`config.mk`:
```
export PLATFORM = asap7
export DESIGN_NAME = eth_smi_target
export DESIGN_NICKNAME = d
export VERILOG_FILES = /design/src/rtl/eth_smi_pkg.sv /design/src/rtl/eth_smi_target_regs.sv /design/src/rtl/eth_smi_target.sv
export SDC_FILE = /design/constraint.sdc
export NUM_CORES = 1
export LEC_CHECK = 0
export BUFFER_PORTS_ARGS = -buffer_cell BUFx2_ASAP7_75t_R
export CAP_MARGIN = 20
export CORE_ASPECT_RATIO = 1.25
export CORE_MARGIN = 2.5
export CORE_UTILIZATION = 59
export CORNER = BC
export DETAILED_ROUTE_END_ITERATION = 7
export PLACE_DENSITY = 0.76
export SLEW_MARGIN = 20
export SYNTH_ARGS = -nofsm -noshare
export SYNTH_HDL_FRONTEND = slang
export SYNTH_SLANG_ARGS = --single-unit
```
`constraint.sdc`:
```
# times in ps, capacitances in fF
create_clock -name clk_mac -period 343 [get_ports clk_mac]
set_input_delay 68.6 -clock clk_mac [delete_from_list [all_inputs] [get_ports clk_mac]]
set_output_delay 68.6 -clock clk_mac [all_outputs]
set_load 2 [all_outputs]
```
`src/rtl/eth_smi_pkg.sv`:
```
// Clause-22 SMI definitions shared by the management master and target.
package eth_smi_pkg;

  localparam logic [1:0] SMI_ST       = 2'b01;
  localparam logic [1:0] SMI_OP_READ  = 2'b10;
  localparam logic [1:0] SMI_OP_WRITE = 2'b01;

  localparam logic [4:0] REG_BMCR = 5'd0;
  localparam logic [4:0] REG_BMSR = 5'd1;
  localparam logic [4:0] REG_ID1  = 5'd2;
  localparam logic [4:0] REG_ID2  = 5'd3;

  localparam int unsigned SMI_OP_BITS   = 2;
  localparam int unsigned SMI_ADDR_BITS = 5;
  localparam int unsigned SMI_TA_BITS   = 2;
  localparam int unsigned SMI_DATA_BITS = 16;

  typedef enum logic [2:0] {
    StIdle,
    StSt,
    StOp,
    StPhyad,
    StRegad,
    StTa,
    StRdata,
    StWdata
  } smi_state_e;

  function automatic logic smi_reg_writable(input logic [4:0] addr);
    return !((addr == REG_BMSR) || (addr == REG_ID1) || (addr == REG_ID2));
  endfunction

endpackage

```
`src/rtl/eth_smi_target_regs.sv`:
```
// 32x16 PHY register model: defaults, read-only masking, reg0 soft reset and read mux.
module eth_smi_target_regs
  import eth_smi_pkg::*;
#(
  parameter logic [15:0] PHY_ID1      = 16'h0007,
  parameter logic [15:0] PHY_ID2      = 16'hC0F1,
  parameter logic [15:0] REG0_DEFAULT = 16'h3100
) (
  input  logic        clk_mac,
  input  logic        rst,
  input  logic        we,
  input  logic [4:0]  waddr,
  input  logic [15:0] wdata,
  input  logic [4:0]  raddr,
  input  logic [15:0] stat_bmsr,
  output logic [15:0] rdata
);

  logic [15:0] mem_q [32];
  logic        soft_rst;

  assign soft_rst = we && (waddr == REG_BMCR) && wdata[15];

  always_ff @(posedge clk_mac) begin
    if (rst || soft_rst) begin
      for (int i = 0; i < 32; i++) begin
        mem_q[i] <= (i == 0) ? REG0_DEFAULT : 16'h0000;
      end
    end else if (we && smi_reg_writable(waddr)) begin
      mem_q[waddr] <= (waddr == REG_BMCR) ? {1'b0, wdata[14:0]} : wdata;
    end
  end

  // Reg0 bit15 is self-clearing, so it never reads back as 1.
  always_comb begin
    rdata = mem_q[raddr];
    case (raddr)
      REG_BMCR: rdata = {1'b0, mem_q[REG_BMCR][14:0]};
      REG_BMSR: rdata = stat_bmsr;
      REG_ID1:  rdata = PHY_ID1;
      REG_ID2:  rdata = PHY_ID2;
      default:  ;
    endcase
  end

endmodule

```
`src/rtl/eth_smi_target.sv`:
```
// MDIO/SMI clause-22 target: oversamples MDC/MDIO in clk_mac and runs the frame FSM.
module eth_smi_target
  import eth_smi_pkg::*;
#(
  parameter logic [4:0]  PHY_ADDR      = 5'd1,
  parameter logic [15:0] PHY_ID1       = 16'h0007,
  parameter logic [15:0] PHY_ID2       = 16'hC0F1,
  parameter logic [15:0] REG0_DEFAULT  = 16'h3100,
  parameter int unsigned PREAMBLE_BITS = 32
) (
  input  logic        clk_mac,
  input  logic        rst,
  input  logic        mdc,
  input  logic        mdio_i,
  output logic        mdio_o,
  output logic        mdio_oe,
  input  logic [15:0] stat_bmsr,
  output logic        reg_wr,
  output logic [4:0]  reg_waddr,
  output logic [15:0] reg_wdata,
  output logic        frame_err
);

  localparam int unsigned    PreW     = $clog2(PREAMBLE_BITS + 1);
  localparam logic [PreW-1:0] PreMax  = PreW'(PREAMBLE_BITS);
  localparam logic [3:0]     AddrLast = 4'(SMI_ADDR_BITS - 1);
  localparam logic [3:0]     OpLast   = 4'(SMI_OP_BITS - 1);
  localparam logic [3:0]     TaLast   = 4'(SMI_TA_BITS - 1);
  localparam logic [3:0]     DataLast = 4'(SMI_DATA_BITS - 1);

  logic mdc_s1_q, mdc_s2_q, mdc_s3_q;
  logic mdio_s1_q, mdio_s2_q;
  logic mdc_rise, mdc_fall, mdio_s;

  smi_state_e    state_q, state_d;
  logic [3:0]    bit_cnt_q, bit_cnt_d;
  logic [PreW-1:0] pre_cnt_q, pre_cnt_d;
  logic          op_hi_q, op_hi_d;
  logic          is_read_q, is_read_d;
  logic [4:0]    phyad_q, phyad_d;
  logic [4:0]    regad_q, regad_d;
  logic [15:0]   shift_q, shift_d;
  logic [15:0]   wdata_q, wdata_d;
  logic          last_q, last_d;
  logic          mdio_o_q, mdio_o_d;
  logic          mdio_oe_q, mdio_oe_d;
  logic          reg_wr_q, reg_wr_d;
  logic [4:0]    reg_waddr_q, reg_waddr_d;
  logic [15:0]   reg_wdata_q, reg_wdata_d;
  logic          frame_err_q, frame_err_d;

  logic [4:0]    rd_addr;
  logic [15:0]   rd_data;
  logic          phy_match;

  assign mdc_rise  = mdc_s2_q & ~mdc_s3_q;
  assign mdc_fall  = ~mdc_s2_q & mdc_s3_q;
  assign mdio_s    = mdio_s2_q;
  assign phy_match = (phyad_q == PHY_ADDR);
  // Address as it stands once the last REGAD bit is shifted in.
  assign rd_addr   = {regad_q[3:0], mdio_s};

  eth_smi_target_regs #(
    .PHY_ID1      (PHY_ID1),
    .PHY_ID2      (PHY_ID2),
    .REG0_DEFAULT (REG0_DEFAULT)
  ) u_regs (
    .clk_mac   (clk_mac),
    .rst       (rst),
    .we        (reg_wr_q),
    .waddr     (reg_waddr_q),
    .wdata     (reg_wdata_q),
    .raddr     (rd_addr),
    .stat_bmsr (stat_bmsr),
    .rdata     (rd_data)
  );

  always_ff @(posedge clk_mac) begin
    if (rst) begin
      mdc_s1_q    <= 1'b0;
      mdc_s2_q    <= 1'b0;
      mdc_s3_q    <= 1'b0;
      mdio_s1_q   <= 1'b0;
      mdio_s2_q   <= 1'b0;
      state_q     <= StIdle;
      bit_cnt_q   <= '0;
      pre_cnt_q   <= '0;
      op_hi_q     <= 1'b0;
      is_read_q   <= 1'b0;
      phyad_q     <= '0;
      regad_q     <= '0;
      shift_q     <= '0;
      wdata_q     <= '0;
      last_q      <= 1'b0;
      mdio_o_q    <= 1'b0;
      mdio_oe_q   <= 1'b0;
      reg_wr_q    <= 1'b0;
      reg_waddr_q <= '0;
      reg_wdata_q <= '0;
      frame_err_q <= 1'b0;
    end else begin
      mdc_s1_q    <= mdc;
      mdc_s2_q    <= mdc_s1_q;
      mdc_s3_q    <= mdc_s2_q;
      mdio_s1_q   <= mdio_i;
      mdio_s2_q   <= mdio_s1_q;
      state_q     <= state_d;
      bit_cnt_q   <= bit_cnt_d;
      pre_cnt_q   <= pre_cnt_d;
      op_hi_q     <= op_hi_d;
      is_read_q   <= is_read_d;
      phyad_q     <= phyad_d;
      regad_q     <= regad_d;
      shift_q     <= shift_d;
      wdata_q     <= wdata_d;
      last_q      <= last_d;
      mdio_o_q    <= mdio_o_d;
      mdio_oe_q   <= mdio_oe_d;
      reg_wr_q    <= reg_wr_d;
      reg_waddr_q <= reg_waddr_d;
      reg_wdata_q <= reg_wdata_d;
      frame_err_q <= frame_err_d;
    end
  end

  always_comb begin
    state_d     = state_q;
    bit_cnt_d   = bit_cnt_q;
    pre_cnt_d   = pre_cnt_q;
    op_hi_d     = op_hi_q;
    is_read_d   = is_read_q;
    phyad_d     = phyad_q;
    regad_d     = regad_q;
    shift_d     = shift_q;
    wdata_d     = wdata_q;
    last_d      = last_q;
    mdio_o_d    = mdio_o_q;
    mdio_oe_d   = mdio_oe_q;
    reg_wr_d    = 1'b0;
    reg_waddr_d = reg_waddr_q;
    reg_wdata_d = reg_wdata_q;
    frame_err_d = 1'b0;

    if (mdc_rise) begin
      unique case (state_q)
        StIdle: begin
          if (mdio_s) begin
            if (pre_cnt_q < PreMax) pre_cnt_d = pre_cnt_q + PreW'(1);
          end else begin
            // This 0 is the first ST bit when a full preamble preceded it.
            pre_cnt_d = '0;
            if (pre_cnt_q >= PreMax && mdio_s == SMI_ST[1]) state_d = StSt;
          end
        end
        StSt: begin
          bit_cnt_d = '0;
          if (mdio_s == SMI_ST[0]) begin
            state_d = StOp;
          end else begin
            frame_err_d = 1'b1;
            pre_cnt_d   = '0;
            state_d     = StIdle;
          end
        end
        StOp: begin
          if (bit_cnt_q != OpLast) begin
            op_hi_d   = mdio_s;
            bit_cnt_d = bit_cnt_q + 4'd1;
          end else begin
            bit_cnt_d = '0;
            if ({op_hi_q, mdio_s} == SMI_OP_READ) begin
              is_read_d = 1'b1;
              state_d   = StPhyad;
            end else if ({op_hi_q, mdio_s} == SMI_OP_WRITE) begin
              is_read_d = 1'b0;
              state_d   = StPhyad;
            end else begin
              frame_err_d = 1'b1;
              pre_cnt_d   = '0;
              state_d     = StIdle;
            end
          end
        end
        StPhyad: begin
          phyad_d = {phyad_q[3:0], mdio_s};
          if (bit_cnt_q == AddrLast) begin
            bit_cnt_d = '0;
            state_d   = StRegad;
          end else begin
            bit_cnt_d = bit_cnt_q + 4'd1;
          end
        end
        StRegad: begin
          regad_d = rd_addr;
          if (bit_cnt_q == AddrLast) begin
            bit_cnt_d = '0;
            state_d   = StTa;
            if (is_read_q && phy_match) shift_d = rd_data;
          end else begin
            bit_cnt_d = bit_cnt_q + 4'd1;
          end
        end
        StTa: begin
          if (bit_cnt_q == TaLast) begin
            bit_cnt_d = '0;
            last_d    = 1'b0;
            state_d   = is_read_q ? StRdata : StWdata;
          end else begin
            bit_cnt_d = bit_cnt_q + 4'd1;
          end
        end
        StRdata: begin
          if (bit_cnt_q == DataLast) last_d = 1'b1;
          else bit_cnt_d = bit_cnt_q + 4'd1;
        end
        StWdata: begin
          wdata_d = {wdata_q[14:0], mdio_s};
          if (bit_cnt_q == DataLast) begin
            bit_cnt_d = '0;
            pre_cnt_d = '0;
            state_d   = StIdle;
            if (phy_match && smi_reg_writable(regad_q)) begin
              reg_wr_d    = 1'b1;
              reg_waddr_d = regad_q;
              reg_wdata_d = {wdata_q[14:0], mdio_s};
            end
          end else begin
            bit_cnt_d = bit_cnt_q + 4'd1;
          end
        end
        default: ;
      endcase
    end else if (mdc_fall) begin
      case (state_q)
        StTa: begin
          // Second TA fall: take the bus and drive the turnaround 0.
          if (bit_cnt_q == TaLast && is_read_q && phy_match) begin
            mdio_oe_d = 1'b1;
            mdio_o_d  = 1'b0;
          end
        end
        StRdata: begin
          if (last_q) begin
            mdio_oe_d = 1'b0;
            mdio_o_d  = 1'b0;
            bit_cnt_d = '0;
            pre_cnt_d = '0;
            state_d   = StIdle;
          end else if (mdio_oe_q) begin
            mdio_o_d = shift_q[15];
            shift_d  = {shift_q[14:0], 1'b0};
          end
        end
        default: ;
      endcase
    end
  end

  assign mdio_o    = mdio_o_q;
  assign mdio_oe   = mdio_oe_q;
  assign reg_wr    = reg_wr_q;
  assign reg_waddr = reg_waddr_q;
  assign reg_wdata = reg_wdata_q;
  assign frame_err = frame_err_q;

endmodule

```
==> flow_summary.ini, run 1 <==
[run_status]
status = completed

[setup_path]
critPathMaxStageDelay_ps = 56
setup.worst_path.end_class = flip-flop
cp.required_ps = 405
crit_path_start_kind = flip-flop
worstSetupPathType = reg -> reg
crit_chain = AND3x2 -> AND3x2 -> AO21x2 -> BUFx3 -> BUFx3 -> OR3x1 -> OAI21x1
arrival_ps = 374
worst_path_dominant_cell_family = simple AND/OR/NAND/NOR gates
worstPathMaxFanout = 42
critical_path_buf_inv_count = 2
critPathSlowestCell = DFFHQNx1

[logic_synthesis]
synth_fp_nets = 2934
synthArstFlopShare_pct = 0
synth_area_leaders = DFFHQNx1, OAI21x1, OR3x1
syn_area_um2 = 381
seq_area_frac_synth_pct = 42.1
synth_seq_cells = 550
syn_area_per_cell_um2 = 0.131
netlist.top_cell.by_area = DFFHQNx1
synth_cells = 2914
synth_most_common_cell = DFFHQNx1
synth.distinct_cells = 39
synth-main-ff-cell = DFFHQNx1
synthTopCellsByCount = DFFHQNx1, OR3x1, BUFx2, OAI21x1, INVx1
ys_warn_count = 1
yosys.area.top_type_share_pct = 42.1

[power]
peakVddDrop_uv = 6580
leakage_nw = 254
p_per_area_nw_per_um2 = 10900

[sta]
fin_crit_sh_pct = 91.0
tns_ps = 0
rsz0062_at_grt = no
setup_viol = 0
holdWs_ps = 11.3
min_period_ps = 312
slew_viol_final = 0
skew_ps = 14.1
fmax_mhz = 3200
worstMarginPinSlew_ps = 156
maxSlewHeadroom_pct = 51.1
hold_viol_final = 0

[floorplan]
die_width_um = 27.7
die_h_um = 33.4
die_area_um2 = 926
coreArea_um2 = 637
io_pins = 45
initial_core_util_pct = 59.8
fp-row-count = 104

[clocking]
cts.clk_slew.worst_paths_ps = 19
cts_tree = built
clk_latency_ps = 80
cts_max_level = 1
numClockSinks = 550
cts_hold_buf = 2
cts_buffer_depth = 3
numCtsBuffers = 27
cts-resized-gates = 0
postCtsSetupBuffers = 0
clk_root_buffer_cell = BUFx8

[route]
wl_m3_um = 5030
vias_per_cell = 9.46
first_pass_iters = 4
remaining_drc_errors = 0
m4_length_um = 1550
vias = 28400
wirelength_um = 10100
ant_nets = 0
drtIter0Drc = 903
wl_m2_um = 3170
wl_per_cell_um = 3.36

[final_layout]
antenna_cells = 0
num-fill-cells = 3196
syn_to_final_growth_pct = 1.43
num-nets-final = 2794
drive_gt1_share_pct = 20.8

[hold_path]
hp-class = in -> reg

[grt]
grt_max_degree = 67
gr-usage-all-layers_pct = 12.5
grt_overflow_total = 0
grt_pass1_wl_um = 14600
first_global_vias = 24400

[placement]
port_buffers = 44
place.gp.congestion = 0.619
dpl.hpwl_um = 6450

[run]
cap_violations = 0
-- layout make-up --
cell class	count	area [um^2]	share of cell area (%)
multi-input combinational	1843	188	48.6
sequential	550	160	41.5
timing repair buffer	137	12.0	3.11
clock buffer	40	10.0	2.60
inverter	215	9.45	2.44
tap	208	6.07	1.57
clock inverter	8	0.642	0.166
-- final timing paths --
kind                       start              endpoint  slack, ps  depth (start not counted)
min                       mdio_i             mdio_s1_q         11                          3
max reg2reg         reg_waddr[3]  u_regs.mem_q[23][14]         31                          7
min reg2reg  u_regs.mem_q[20][1]   u_regs.mem_q[20][1]         35                          1
max                 reg_waddr[3]  u_regs.mem_q[23][14]         31                          7
-- cell families (layout without fill, tap and decap cells) --
group / count (synthesis) / after routing / synth area share, %
compound gates: 917 / 917 / 27.5
xor+xnor: 5 / 5 / 0.210
simple gates: 921 / 921 / 21.6
flops: 550 / 550 / 42.1
buf+inv: 521 / 400 / 8.61
-- cells in the final DEF, fill, tap and decap left out, types with 2 or more instances in the layout --
master / n
BUFx3: 79
INVx5: 2
OA211x2: 213
AOI22x1: 3
AND4x1: 14
NAND2x1: 200
INVx3: 6
AO221x1: 3
OR2x2: 27
BUFx4f: 5
OAI22x1: 118
OAI21x1: 262
AOI21x1: 10
BUFx6f: 12
AND3x2: 2
AND3x1: 147
BUFx16f: 24
INVx1: 212
OR3x1: 325
OR5x1: 21
AOI211x1: 7
AO32x1: 15
NOR2x1: 70
AO21x1: 209
AND2x2: 69
BUFx8: 3
XOR2x2: 4
OA21x2: 63
BUFx2: 50
BUFx12: 4
INVx2: 3
OR4x1: 42
DFFHQNx1: 548
AOI221x1: 3
AO33x2: 6
-- flip-flops by register name (all words and copies together) (netlist names) --
name and count:
u_regs.mem_q 463, reg_wdata 16, shift_q 16, wdata_q 15
pre_cnt_q 6, phyad_q 5, reg_waddr 5, regad_q 5
bit_cnt_q 4, state_q 3, frame_err 1, is_read_q 1
last_q 1, mdc_s1_q 1, mdc_s2_q 1, mdc_s3_q 1
mdio_o 1, mdio_oe 1, mdio_s 1, mdio_s1_q 1
op_hi_q 1, reg_wr 1
-- power by group --
part           switching [mW]  leakage, nW  internal, mW  total, mW
logic                  0.0799          153        0.0266      0.107
registers             0.00197         90.8          2.41       2.41
clock network           0.853         10.3         0.826       1.68
-- worst register-to-register path: stages, from the launching register on --
cell,delay (ps)
DFFHQNx1,56
AND3x2,35
AND3x2,23
AO21x2,37
BUFx3,41
BUFx3,46
OR3x1,54
OAI21x1,7
-- per-layer routing --
metal / global-route usage, % / vias to the layer above / share of wire [%]
M1: - / 9935 / -
M2: 28.0 / 15600 / 31
M3: 26.6 / 2610 / 50
M4: 3.38 / 249 / 15
M5: 2.45 / 4 / 3.3
M6: 0 / 0 / 0.059
M7: 0 / - / 0
-- per-stage QoR --
step | cells | util (%) | instance area, um^2 | power [mW] | setup slack, ps
after floorplan | 2914 | - | 381 | 2.59 | 87.9
after global placement | 2951 | 59.0 | 376 | 2.60 | 48.9
after detailed placement | 2951 | 59.0 | 376 | 2.60 | 45.7
after CTS | 3001 | 60.7 | 386 | 4.19 | 48.0
after global routing | 3001 | 60.7 | 386 | 4.25 | 32.1
final | 3001 | 60.7 | 386 | 4.20 | 30.8
Note: power is estimated with default switching activity, not from simulation.
==> run 2, diff against run 1 <==
--- a/config.mk
+++ b/config.mk
@@ -11,6 +11,7 @@
 export CORE_MARGIN = 2.5
 export CORE_UTILIZATION = 59
 export CORNER = BC
+export CTS_BUF_LIST = BUFx16f_ASAP7_75t_R
 export DETAILED_ROUTE_END_ITERATION = 7
 export PLACE_DENSITY = 0.76
 export SLEW_MARGIN = 20
==> run 2 against run 1 <==
Compared with the run above:
- register-to-register slack about the same
- first-iteration DRC count grew 10%
- total power decreased by 1.7%
- via count down 0.16%
- clock skew shrank 2.8 ps
- hold slack barely moved
- fmax up 0.31%
- sequential share of layout area is 0.088 points higher
- die area did not move
- cell count barely moved
- largest power group unchanged
- sequential power barely moved
==> flow_summary.ini, run 2 (synthesized netlist as in run 1, its figures left out) <==
[floorplan]
die_area_um2 = 926
die_h_um = 33.4
initial_core_util_pct = 59.8
io_pins = 45
die_width_um = 27.7
coreArea_um2 = 637
fp-row-count = 104

[clocking]
clk_root_buffer_cell = BUFx16f
cts-resized-gates = 0
cts_max_level = 1
numClockSinks = 550
numCtsBuffers = 27
cts.clk_slew.worst_paths_ps = 19
clk_latency_ps = 68
cts_buffer_depth = 3
cts_tree = built
postCtsSetupBuffers = 0
cts_hold_buf = 0

[route]
vias = 28300
wl_m3_um = 5070
remaining_drc_errors = 0
wirelength_um = 10100
wl_m2_um = 3140
first_pass_iters = 4
ant_nets = 0
drtIter0Drc = 995
vias_per_cell = 9.45
m4_length_um = 1580
wl_per_cell_um = 3.37

[run]
cap_violations = 0

[sta]
hold_viol_final = 0
rsz0062_at_grt = no
fmax_mhz = 3210
slew_viol_final = 0
worstMarginPinSlew_ps = 172
min_period_ps = 311
holdWs_ps = 11.3
tns_ps = 0
skew_ps = 11.3
setup_viol = 0
fin_crit_sh_pct = 90.7
maxSlewHeadroom_pct = 46.4

[setup_path]
worst_path_dominant_cell_family = simple AND/OR/NAND/NOR gates
r2r_slack_ps = 32
critPathMaxStageDelay_ps = 56
r2r_cells = 7
r2r_start = reg_waddr[3]
critical_path_buf_inv_count = 2
setup.worst_path.end_class = flip-flop
crit_path_start_kind = flip-flop
worstPathMaxFanout = 42
arrival_ps = 361
cp.required_ps = 392
worstSetupPathType = reg -> reg
r2r_end = u_regs.mem_q[23][14]
critPathSlowestCell = DFFHQNx1
crit_chain = AND3x2 -> AND3x2 -> AO21x2 -> BUFx3 -> BUFx3 -> OR3x1 -> OAI21x1

[final_layout]
syn_to_final_growth_pct = 1.22
drive_gt1_share_pct = 20.6
antenna_cells = 0
regMostFlops = u_regs.mem_q
layout.cells.non_filler = 2999
final_common_cell = DFFHQNx1
largest_reg_flops = 463
layout_common_cells = DFFHQNx1, OR3x1, OAI21x1
num-nets-final = 2792

[placement]
dpl.hpwl_um = 6450
dp_cells = 2951
place.gp.congestion = 0.619
port_buffers = 44

[grt]
grt_max_degree = 67
gr-usage-all-layers_pct = 12.5
grt_overflow_total = 0
grt_pass1_wl_um = 14600
first_global_vias = 24400

[hold_path]
hold_end = mdio_s1_q
min_from = mdio_i
hp-class = in -> reg
min_path_cells = 2

[power]
peakVddDrop_uv = 5560
p_per_area_nw_per_um2 = 10700
leakage_nw = 253

[run_status]
status = completed
## run 2: power by group
group	switching (mW)	total [mW]	leakage [nW]	internal [mW]
Combinational	0.0796	0.106	153	0.0262
Clock	0.862	1.61	9.62	0.745
Sequential	0.00198	2.41	90.8	2.41
## run 2: area by class of cell
type	instances	area [um^2]
flip-flops and latches	550	160
fillers	3208	251
clock inverters	21	1.34
repair buffers	135	11.9
well taps	208	6.07
multi-input cells	1843	188
inverters	215	9.45
clock buffers	27	8.66
## run 2: through the flow
stage	total power, mW	cell area [um^2]	utilization (%)	setup WS [ps]
after global placement	2.60	376	59.0	48.9
after global routing	4.18	386	60.6	34.2
after CTS	4.12	386	60.6	48.1
final	4.13	386	60.6	31.8
after detailed placement	2.60	376	59.0	45.7
after floorplan	2.59	381	-	87.9
## run 2: how the worst max path moves through the flow
| stage | startpoint | endpoint | slack (ps) | depth (start not counted) |
|---|---|---|---|---|
| 2_1_floorplan | state_q[0] | pre_cnt_q[5] | 88 | 8 |
| 3_3_place_gp | reg_waddr[2] | u_regs.mem_q[17][8] | 49 | 7 |
| 3_5_place_dp | reg_waddr[2] | u_regs.mem_q[17][3] | 46 | 7 |
| 4_1_cts | reg_waddr[3] | u_regs.mem_q[17][3] | 48 | 7 |
| 5_1_grt | reg_waddr[2] | u_regs.mem_q[21][14] | 34 | 7 |
| 6_report | reg_waddr[3] | u_regs.mem_q[23][14] | 32 | 7 |
## run 2: per-layer routing
| metal | GRT usage (%) | vias up | part of all wire, % |
|---|---|---|---|
| M7 | 0 | - | 0 |
| M4 | 3.49 | 251 | 16 |
| M3 | 26.6 | 2577 | 50 |
| M2 | 27.8 | 15600 | 31 |
| M1 | - | 9931 | - |
| M5 | 2.56 | 4 | 3.2 |
| M6 | 0 | 2 | 0.030 |
